[src/rtl/click_decoder.sv]
// Click gesture decoder: groups debounced press pulses into single/double/triple+ gestures and
// presents each closed gesture over a valid/ready handshake.
// Optional statistics counters are enabled by defining CLICK_DECODER_STATS_EN.
module click_decoder #(
  parameter int unsigned GAP_W      = 16,
  parameter int unsigned GAP_CYCLES = 1000
) (
  input  logic       clk,
  input  logic       rst_l,
  input  logic       btn_db,
  input  logic       evt_ready,
  output logic       evt_valid,
  output logic [1:0] evt_code,
  output logic       drop
`ifdef CLICK_DECODER_STATS_EN
  ,
  output logic [7:0] evt_cnt,
  output logic [7:0] drop_cnt
`endif
);

  localparam logic [GAP_W-1:0] GapLast = GAP_W'(GAP_CYCLES - 1);

  typedef enum logic [1:0] {
    StIdle  = 2'b00,
    StCount = 2'b01
  } state_e;

  state_e             state_q, state_d;
  logic [1:0]         clicks_q, clicks_d;
  logic [GAP_W-1:0]   timer_q, timer_d;
  logic               close;
  logic               evt_valid_q, evt_valid_d;
  logic [1:0]         evt_code_q, evt_code_d;
  logic               drop_q, drop_d;
  logic               accept;

  assign accept = evt_valid_q & evt_ready;

  // Gesture FSM next state: count pulses, close after a full idle gap.
  always_comb begin
    state_d  = state_q;
    clicks_d = clicks_q;
    timer_d  = timer_q;
    close    = 1'b0;
    unique case (state_q)
      StIdle: begin
        if (btn_db) begin
          state_d  = StCount;
          clicks_d = 2'd1;
          timer_d  = '0;
        end
      end
      StCount: begin
        if (btn_db) begin
          // A pulse in the expiry cycle wins and restarts the gap.
          clicks_d = (clicks_q == 2'd3) ? 2'd3 : clicks_q + 2'd1;
          timer_d  = '0;
        end else if (timer_q == GapLast) begin
          close    = 1'b1;
          state_d  = StIdle;
          clicks_d = 2'd0;
          timer_d  = '0;
        end else begin
          timer_d = timer_q + GAP_W'(1);
        end
      end
      default: begin
        state_d  = StIdle;
        clicks_d = 2'd0;
        timer_d  = '0;
      end
    endcase
  end

  // Output slot next state: retire accepted events, load or drop closed gestures.
  always_comb begin
    evt_valid_d = evt_valid_q;
    evt_code_d  = evt_code_q;
    drop_d      = 1'b0;
    if (accept) begin
      evt_valid_d = 1'b0;
      evt_code_d  = 2'b00;
    end
    if (close) begin
      if (!evt_valid_q || evt_ready) begin
        evt_valid_d = 1'b1;
        evt_code_d  = clicks_q;
      end else begin
        drop_d = 1'b1;
      end
    end
  end

  // State registers with asynchronous active-low reset.
  always_ff @(posedge clk or negedge rst_l) begin
    if (!rst_l) begin
      state_q     <= StIdle;
      clicks_q    <= 2'd0;
      timer_q     <= '0;
      evt_valid_q <= 1'b0;
      evt_code_q  <= 2'b00;
      drop_q      <= 1'b0;
    end else begin
      state_q     <= state_d;
      clicks_q    <= clicks_d;
      timer_q     <= timer_d;
      evt_valid_q <= evt_valid_d;
      evt_code_q  <= evt_code_d;
      drop_q      <= drop_d;
    end
  end

  assign evt_valid = evt_valid_q;
  assign evt_code  = evt_code_q;
  assign drop      = drop_q;

`ifdef CLICK_DECODER_STATS_EN
  logic [7:0] evt_cnt_q, drop_cnt_q;

  // Saturating counters of accepted transfers and discarded gestures.
  always_ff @(posedge clk or negedge rst_l) begin
    if (!rst_l) begin
      evt_cnt_q  <= 8'd0;
      drop_cnt_q <= 8'd0;
    end else begin
      if (accept && evt_cnt_q != 8'hff) evt_cnt_q <= evt_cnt_q + 8'd1;
      if (drop_d && drop_cnt_q != 8'hff) drop_cnt_q <= drop_cnt_q + 8'd1;
    end
  end

  assign evt_cnt  = evt_cnt_q;
  assign drop_cnt = drop_cnt_q;
`endif

endmodule

[config.mk]
export PLATFORM = ihp-sg13g2
export DESIGN_NAME = click_decoder
export DESIGN_NICKNAME = d
export VERILOG_FILES = /design/src/rtl/click_decoder.sv
export SDC_FILE = /design/constraint.sdc
export NUM_CORES = 1
export LEC_CHECK = 0
export BUFFER_PORTS_ARGS = -buffer_cell sg13g2_buf_2
export CAP_MARGIN = 20
export CORE_ASPECT_RATIO = 2
export CORE_MARGIN = 25
export CORE_UTILIZATION = 25
export DETAILED_ROUTE_END_ITERATION = 10
export PLACE_DENSITY = 0.48
export SYNTH_ARGS = -nofsm -noshare
export SYNTH_HDL_FRONTEND = slang
export SYNTH_SLANG_ARGS = --single-unit
[constraint.sdc]
create_clock -name clk -period 2.9 [get_ports clk]
set_clock_uncertainty 0.05 [all_clocks]
set_input_delay 0.87 -clock clk [delete_from_list [all_inputs] [get_ports clk]]
set_output_delay 0.87 -clock clk [all_outputs]
set_load 0.02 [all_outputs]
==> flow_metrics.tcl, run 1 <==
set metrics [dict create \
    firstDrtPassIters 4 \
    grt_pass1_vias 1016 \
    hp-start "evt_code[0]$_DFF_PN0_" \
    fmaxAchievable_mhz 646.1 \
    end_kind "flip-flop" \
    ctsHoldBuffers 0 \
    cap_violations 0 \
    pwr-share-comb 0.027 \
    slew_headroom 0.8241 \
    final_hold_viol_count 0 \
    grt_usage 0.02646 \
    wl_per_cell_um 26.32 \
    swShare 0.1425 \
    fp.dieH_um 184.2 \
    ant_nets 0 \
    reg2reg_slack_ns 1.35 \
    ys_seq_area_frac 0.5008 \
    drc 0 \
    power_uw 577.7 \
    syn-instance-count 139 \
    synth.avg_cell_area_um2 16.19 \
    fin_setup_tns_ns 0 \
    synth_seq_cells 23 \
    clock_sinks 23 \
    drt_wl_total_um 3974 \
    dr_wl_metal3_um 1302 \
    grt_max_degree 9 \
    synthDistinctLibCells 25 \
    gp_congestion 0.4531 \
    worstSetupPathType "flip-flop to flip-flop" \
    start_kind "flip-flop" \
    area_growth_pct 5.242 \
    num_antenna_cells 0 \
    whs_path_depth 2 \
    route.metal4.wl_um 135 \
    syn-cell-area_um2 2250 \
    drv_fanout 0 \
    io_buffers 7 \
    die-area_um2 21560 \
    ir_worst_vdd_mv 1.084 \
    drt-metal2-wl_um 2535 \
    start_util 0.2567 \
    antenna_found_initial 0 \
    finalCritPeriodShare 0.5337 \
    cts-root-buf "buf_4" \
    r2r_cells 4 \
    insertion_delay_ns 0.19 \
    path_clk_slew_ns 0.05 \
    hold_ws_ns 0.2526 \
    grt_setup_unrepaired "false" \
    p_switching_uw 82.32 \
    route.vias.total 1032 \
    synthesis.nets 143 \
    nets 156 \
    die_w_um 117.1 \
    overflow 0 \
    crit_start "timer_q[6]$_DFFE_PN0P_" \
    num_io_pins 8 \
    hold_path_class "flip-flop to flip-flop" \
    setup_viol 0 \
    cts_tree "built" \
    core_area_um2 8764 \
    worst-slew-pin-transition_ns 0.4411 \
    yosys_warnings 1 \
    drive_above_1_share 0.09934 \
    drv_slew 0 \
    cp_max_fo 7 \
    status "complete, no violations" \
    grt_pass1_wl_um 6436 \
    crit_arrival_ns 1.56 \
    cts_resized 0 \
    nWellTaps 0 \
    p_clk_frac 0.232 \
    dp_hpwl_um 3037 \
    rows 35 \
    power_density_nw_per_um2 244.0 \
    fin_crit_ns 1.548 \
    required_ns 2.91 \
    cts_buffers 5 \
    timing.rr.start "timer_q[6]$_DFFE_PN0P_" \
    viasPerCell 6.834 \
    seq_power_share 0.741 \
    cts_setup_buffers 0 \
    drt_iter0_drc 46 \
    power.internal_uw 495.0 \
    cts_buffer_depth 2 \
    static-leakage-power_uw 0.4024 \
    cts_max_level 2 \
]
-- layer usage --
metal | part of all wire | GRT usage | vias to the layer above
Metal5 | 0 | 0 | -
Metal4 | 0.034 | 0.001099 | 0
Metal3 | 0.33 | 0.02867 | 17
Metal2 | 0.64 | 0.08355 | 483
Metal1 | - | - | 532
-- registers in the layout (all words and copies together) (netlist names) --
name	cells
evt_code	2
evt_valid	1
timer_q	16
clicks_q	2
state_q	1
drop	1
-- path summary, 6_finish.rpt --
check                                     endpoint
min in group asynchronous   timer_q[1]$_DFFE_PN0P_
max                         timer_q[5]$_DFFE_PN0P_
max reg2reg                 timer_q[5]$_DFFE_PN0P_
min                          evt_code[0]$_DFF_PN0_
min reg2reg                  evt_code[0]$_DFF_PN0_
max in group asynchronous  timer_q[14]$_DFFE_PN0P_
-- kinds of logic after synthesis --
family                    synth area share
AOI/OAI and AO/OA                   0.1040
and+or+nand+nor                     0.2903
DFF                                 0.5008
xor gates and xnor gates           0.05807
buffers and inverters              0.04678
-- synthesized netlist by cell type (all sizes together) --
| master | number | area share |
|---|---|---|
| dfrbpq | 23 | 0.50 |
| nor2 | 14 | 0.045 |
| nand2 | 11 | 0.035 |
| o21ai | 11 | 0.044 |
| nand3 | 10 | 0.040 |
| nor4 | 8 | 0.044 |
| buf | 7 | 0.030 |
| inv | 7 | 0.017 |
| nand4 | 7 | 0.034 |
| xnor2 | 6 | 0.039 |
| a21oi | 5 | 0.023 |
| nor3 | 5 | 0.020 |
| a21o | 4 | 0.023 |
| and3 | 4 | 0.023 |
| nand2b | 4 | 0.016 |
| a22oi | 3 | 0.014 |
| xor2 | 3 | 0.019 |
| and2 | 2 | 0.0081 |
| nor2b | 2 | 0.0081 |
| nand3b | 1 | 0.0056 |
| or2 | 1 | 0.0040 |
| or4 | 1 | 0.0073 |
-- stage by stage --
stage            util  instance area (um2)  setup slack (ns)  cells
4_1_cts        0.2702                 2368             1.378    151
3_3_place_gp   0.2613                 2290             1.217    145
2_1_floorplan       -                 2250             1.403    139
3_5_place_dp   0.2613                 2290             1.187    145
6_report       0.2702                 2368             1.352    151
5_1_grt        0.2702                 2368             1.234    151
-- cell type report --
type / count / area [um2]
clock buffers: 5 / 72.58
fillers: 616 / 6396
multi-input cells: 102 / 1018
repair buffers: 13 / 107.1
clock inverters: 1 / 5.443
inverters: 7 / 38.10
flip-flops and latches: 23 / 1127
-- critical path, cell delays in order, from the launching register on --
cell	delay, ns
dfrbpq_1	0.25
nand4_1	0.36
nor4_2	0.33
and3_1	0.32
o21ai_1	0.11
-- placed cells by master, fill, tap and decap left out, drive strengths merged --
master,instances
xnor2,6
nand3,10
nand2b,4
a21oi,5
nor2,14
nor4,8
o21ai,11
nor2b,2
xor2,3
nor3,5
or4,1
a22oi,3
nand4,7
and3,4
dfrbpq,23
or2,1
and2,2
nand3b,1
inv,8
buf,18
nand2,11
a21o,4
-- power by group through the flow --
stage                     registers (uW)  clock network, uW  logic, uW
after floorplan                      433                  0       7.33
after global placement               433                  0       14.9
after detailed placement             433                  0       15.6
after CTS                            428                139       15.7
after global routing                 428                149       17.3
final                                428                134       15.6
Power figures use the tool's default switching activity.
==> run 2: changes to the inputs <==
==> constraint.sdc (replaced) <==
create_clock -name clk -period 1.6 [get_ports clk]
set_clock_uncertainty 0.05 [all_clocks]
set_input_delay 0.48 -clock clk [delete_from_list [all_inputs] [get_ports clk]]
set_output_delay 0.48 -clock clk [all_outputs]
set_load 0.02 [all_outputs]
==> run 2 against run 1 <==
  * Register-to-register slack worse by 1.1 ns
  * Sequential power up 82%
  * Combinational power up 91%
  * Via count up 2.9%
  * Clock power up 80%
  * Worst setup slack worse by 1.1 ns
  * Total power up 81%
  * Wire length down 0.43%
  * Critical endpoint is now timer_q[7]$_DFFE_PN0P_
==> flow_metrics.tcl, run 2 (synthesis gave the netlist of run 1 again) <==
set metrics [dict create \
    status "complete, no violations" \
    drt-metal2-wl_um 2625 \
    grt_busiest_layer "Metal2" \
    dr_wl_metal3_um 1214 \
    setup_viol 0 \
    cts_buffer_depth 2 \
    cp_max_fo 7 \
    fin_setup_tns_ns 0 \
    hold_path_class "flip-flop to flip-flop" \
    ir_worst_vdd_mv 1.748 \
    overflow 0 \
    worstSetupPathType "flip-flop to flip-flop" \
    start_kind "flip-flop" \
    route.vias.total 1062 \
    fp.dieH_um 184.2 \
    use_metal3 0.02834 \
    antenna_found_initial 0 \
    ctsHoldBuffers 0 \
    pwr-share-comb 0.028 \
    drc 0 \
    p_switching_uw 148.7 \
    cts_buffers 5 \
    use_metal2 0.08685 \
    drv_fanout 0 \
    crit_arrival_ns 1.32 \
    mostFrequentLayoutCells "dfrbpq_1 (23), nor2_1 (14), buf_1 (12), nand2_1 (11), o21ai_1 (11)" \
    area_growth_pct 7.178 \
    rows 35 \
    nWellTaps 0 \
    grt_pass1_wl_um 6436 \
    drt_wl_total_um 3957 \
    end_kind "flip-flop" \
    io_buffers 7 \
    fin_cells 157 \
    swShare 0.1420 \
    seq_power_share 0.742 \
    route.metal4.wl_um 117 \
    top_register "timer_q" \
    cap_violations 0 \
    drv_slew 0 \
    num_io_pins 8 \
    cts_tree "built" \
    cts_max_level 2 \
    core_area_um2 8764 \
    path_clk_slew_ns 0.05 \
    power_density_nw_per_um2 434.3 \
    use_metal4 0.0002199 \
    ant_nets 0 \
    grt_usage 0.02689 \
    largest_reg_flops 16 \
    nets 162 \
    fin_crit_ns 1.303 \
    power.internal_uw 898.2 \
    drive_above_1_share 0.09554 \
    worst-slew-pin-transition_ns 0.3070 \
    cts_resized 0 \
    cts-root-buf "buf_4" \
    firstDrtPassIters 4 \
    crit_start "timer_q[6]$_DFFE_PN0P_" \
    start_util 0.2567 \
    die_w_um 117.1 \
    p_clk_frac 0.230 \
    finalCritPeriodShare 0.8144 \
    grt_pass1_vias 1032 \
    grt_max_degree 9 \
    dp_hpwl_um 3107 \
    clock_sinks 23 \
    required_ns 1.62 \
    final_hold_viol_count 0 \
    die-area_um2 21560 \
    hp-start "evt_code[0]$_DFF_PN0_" \
    viasPerCell 6.764 \
    final_common_cell "dfrbpq_1" \
    slew_headroom 0.8776 \
    dp.cells 151 \
    worstPathCellList "nand4_1 > nor4_2 > and3_1 > o21ai_1" \
    grt_setup_unrepaired "false" \
    crit_path_max_incr_delay_ns 0.32 \
    gp_congestion 0.4531 \
    fmaxAchievable_mhz 767.4 \
    drt_iter0_drc 47 \
    wl_per_cell_um 25.20 \
    timing.rr.start "timer_q[6]$_DFFE_PN0P_" \
    slowest_stage "and3_1" \
    static-leakage-power_uw 0.3995 \
    cts_setup_buffers 0 \
    num_antenna_cells 0 \
    insertion_delay_ns 0.19 \
]
[run 2: changes by cell type in the layout (fill, tap and decap cells not counted)]
cell / previous run / this run
buf_1: 6 / 12
[run 2: power groups by stage]
| stage | sequential (uW) | clock (uW) | combinational, uW |
|---|---|---|---|
| global placement | 786 | 0 | 29.3 |
| CTS | 776 | 248 | 30.5 |
| detailed placement | 786 | 0 | 30.2 |
| floorplan | 785 | 0 | 13.3 |
| finish | 777 | 241 | 29.8 |
| global route | 776 | 270 | 33.8 |
[run 2: metal layers]
layer,up-vias,share of wire
Metal3,32,0.31
Metal5,-,0
Metal1,547,-
Metal2,483,0.66
Metal4,0,0.030
[run 2: layout make-up]
type | instances | area (um2)
Fill cell | 619 | 6352
Sequential cell | 23 | 1127
Multi-Input combinational cell | 102 | 1018
Timing Repair Buffer | 19 | 150.6
Clock buffer | 5 | 72.58
Inverter | 7 | 38.10
Clock inverter | 1 | 5.443
[run 2: worst max-delay path: cells and delay by family, from the launching register on]
kind / cells / cell delay (ns)
DFF: 1 / 0.25
AOI/OAI and AO/OA: 1 / 0.11
and+or+nand+nor: 3 / 0.78
[run 2: through the flow]
step / power (uW) / area (um2) / util / setup slack (ns) / hold WS, ns
after floorplan: 798.5 / 2250 / - / 0.4102 / 0.2572
after global placement: 815.6 / 2333 / 0.2663 / 0.3267 / 0.2373
after detailed placement: 816.7 / 2333 / 0.2663 / 0.3222 / 0.2374
after CTS: 1055 / 2411 / 0.2752 / 0.3014 / 0.2494
after global routing: 1080 / 2411 / 0.2752 / 0.1941 / 0.2749
final: 1047 / 2411 / 0.2752 / 0.2970 / 0.2452
[run 2: path summary, 6_finish.rpt]
check,to,slack [ns],cells past startpoint
worst max-delay path,timer_q[7]$_DFFE_PN0P_,0.30,4
min in group asynchronous,timer_q[0]$_DFFE_PN0P_,0.46,1
worst min register to register,evt_code[0]$_DFF_PN0_,0.25,2
max in group asynchronous,timer_q[11]$_DFFE_PN0P_,0.73,2
worst max register to register,timer_q[7]$_DFFE_PN0P_,0.30,4
worst min-delay path,evt_code[0]$_DFF_PN0_,0.25,2
==> run 3: changes to the inputs <==
==> constraint.sdc (replaced) <==
create_clock -name clk -period 1.2 [get_ports clk]
set_clock_uncertainty 0.05 [all_clocks]
set_input_delay 0.36 -clock clk [delete_from_list [all_inputs] [get_ports clk]]
set_output_delay 0.36 -clock clk [all_outputs]
set_load 0.02 [all_outputs]
==> run 3 against run 2 <==
  * Total power rose by 34%
  * Highest routed layer unchanged
  * Via count fell by 1.0%
  * Sequential share of layout area fell by 2.2 points
  * Critical endpoint is now clicks_q[0]$_DFFE_PN0P_
  * Critical path type unchanged
  * Clock power rose by 37%
  * Flip-flop and latch count did not move
  * Maximum frequency rose by 17%
==> flow_metrics.tcl, run 3 (synthesis gave the netlist of run 1 again) <==
set metrics [dict create \
    static-leakage-power_uw 0.3904 \
    path_clk_slew_ns 0.04 \
    final_hold_viol_count 0 \
    largest_reg_flops 16 \
    grt_setup_unrepaired "true" \
    grt_pass1_vias 1042 \
    wl_per_cell_um 24.77 \
    mostFrequentLayoutCells "dfrbpq_1 (23), buf_1 (21), nor2_1 (14), buf_2 (12)" \
    io_buffers 7 \
    firstDrtPassIters 4 \
    route.vias.total 1051 \
    power_uw 1407 \
    fin_util 0.2890 \
    ir_worst_vdd_mv 1.802 \
    drt_iter0_drc 39 \
    area_growth_pct 12.58 \
    end_kind "flip-flop" \
    worstSetupPathType "flip-flop to flip-flop" \
    fmaxAchievable_mhz 895.7 \
    gp_congestion 0.4531 \
    finalCritPeriodShare 0.9303 \
    num_io_pins 8 \
    drive_above_1_share 0.1287 \
    hold_path_class "flip-flop to flip-flop" \
    cts_tree "built" \
    grt_pass1_wl_um 6746 \
    ctsHoldBuffers 0 \
    fp.dieH_um 184.2 \
    top_register "timer_q" \
    worst-slew-pin-transition_ns 0.2612 \
    crit_arrival_ns 1.15 \
    ant_nets 0 \
    status "complete, no violations" \
    drv_fanout 0 \
    place_area_um2 2424 \
    required_ns 1.23 \
    viasPerCell 6.146 \
    start_kind "flip-flop" \
    drv_slew 0 \
    die-area_um2 21560 \
    fin_setup_tns_ns 0 \
    slew_headroom 0.8958 \
    die_w_um 117.1 \
    drt_wl_total_um 4236 \
    final_common_cell "dfrbpq_1" \
    grt_usage 0.02850 \
    cts_max_level 2 \
    nets 176 \
    dp_hpwl_um 3369 \
    cts_buffers 5 \
    cp_max_fo 5 \
    num_antenna_cells 0 \
    power_density_nw_per_um2 555.6 \
    grt_max_degree 9 \
    fin_crit_ns 1.116 \
    start_util 0.2567 \
    clock_sinks 23 \
    antenna_found_initial 0 \
    rows 35 \
    design_area_um2 2533 \
    core_area_um2 8764 \
    cts_buffer_depth 2 \
    nWellTaps 0 \
    overflow 0 \
    drc 0 \
    setup_viol 0 \
    cts-root-buf "buf_4" \
    cap_violations 0 \
    insertion_delay_ns 0.20 \
]
-- run 3: changes by cell type in the layout (fill, tap and decap cells not counted) --
cell	change
nor4_2	+1
buf_1	+9
buf_2	+5
and3_2	+1
and3_1	-1
nor4_1	-1
-- run 3: path summary, 6_finish.rpt --
| kind | startpoint | end | slack (ns) | cells after the start |
|---|---|---|---|---|
| min in group asynchronous | rst_l | timer_q[3]$_DFFE_PN0P_ | 0.32 | 1 |
| max | timer_q[13]$_DFFE_PN0P_ | clicks_q[0]$_DFFE_PN0P_ | 0.08 | 5 |
| max reg2reg | timer_q[13]$_DFFE_PN0P_ | clicks_q[0]$_DFFE_PN0P_ | 0.08 | 5 |
| min reg2reg | evt_code[0]$_DFF_PN0_ | evt_code[0]$_DFF_PN0_ | 0.25 | 2 |
| min | evt_code[0]$_DFF_PN0_ | evt_code[0]$_DFF_PN0_ | 0.25 | 2 |
| max in group asynchronous | rst_l | timer_q[1]$_DFFE_PN0P_ | 0.48 | 2 |
-- run 3: metrics by stage --
| step | hold slack, ns | cells | setup slack (ns) |
|---|---|---|---|
| floorplan | 0.2572 | 139 | 0.01016 |
| detailed placement | 0.2479 | 163 | 0.02696 |
| CTS | 0.2611 | 169 | 0.01240 |
| finish | 0.2540 | 171 | 0.08360 |
| global placement | 0.2425 | 163 | 0.05798 |
| global route | 0.2849 | 171 | -0.01072 |
-- run 3: report_power, final --
group	switching, uW	internal [uW]
combinational	30.2	16.1
clock	172	156
sequential	4.21	1030
total	207	1200
-- run 3: per-layer routing --
layer	vias to the layer above	track usage	wire (um)	share of wire
Metal5	-	0	0	0
Metal4	0	0	34	0.0080
Metal3	13	0.02966	1197	0.28
Metal2	467	0.09279	3004	0.71
Metal1	571	-	-	-
-- run 3: final cells by class --
| type | instances | area [um2] |
|---|---|---|
| Multi-Input combinational cell | 102 | 1029 |
| Sequential cell | 23 | 1127 |
| Clock buffer | 5 | 72.58 |
| Timing Repair Buffer | 33 | 261.3 |
| Inverter | 7 | 38.10 |
| Clock inverter | 1 | 5.443 |
| Fill cell | 632 | 6231 |
-- run 3: worst max-delay path, stage by stage (launching register included) --
cell	delay (ns)
dfrbpq_1	0.20
or4_2	0.25
nor3_1	0.14
buf_2	0.14
nand3_1	0.12
nor2b_1	0.10
-- run 3: timing repair --
action	CTS	global route
endpoints found under the hold margin	0	0
resized for setup	0	3
setup buffers	0	2
setup endpoints to repair	0	13
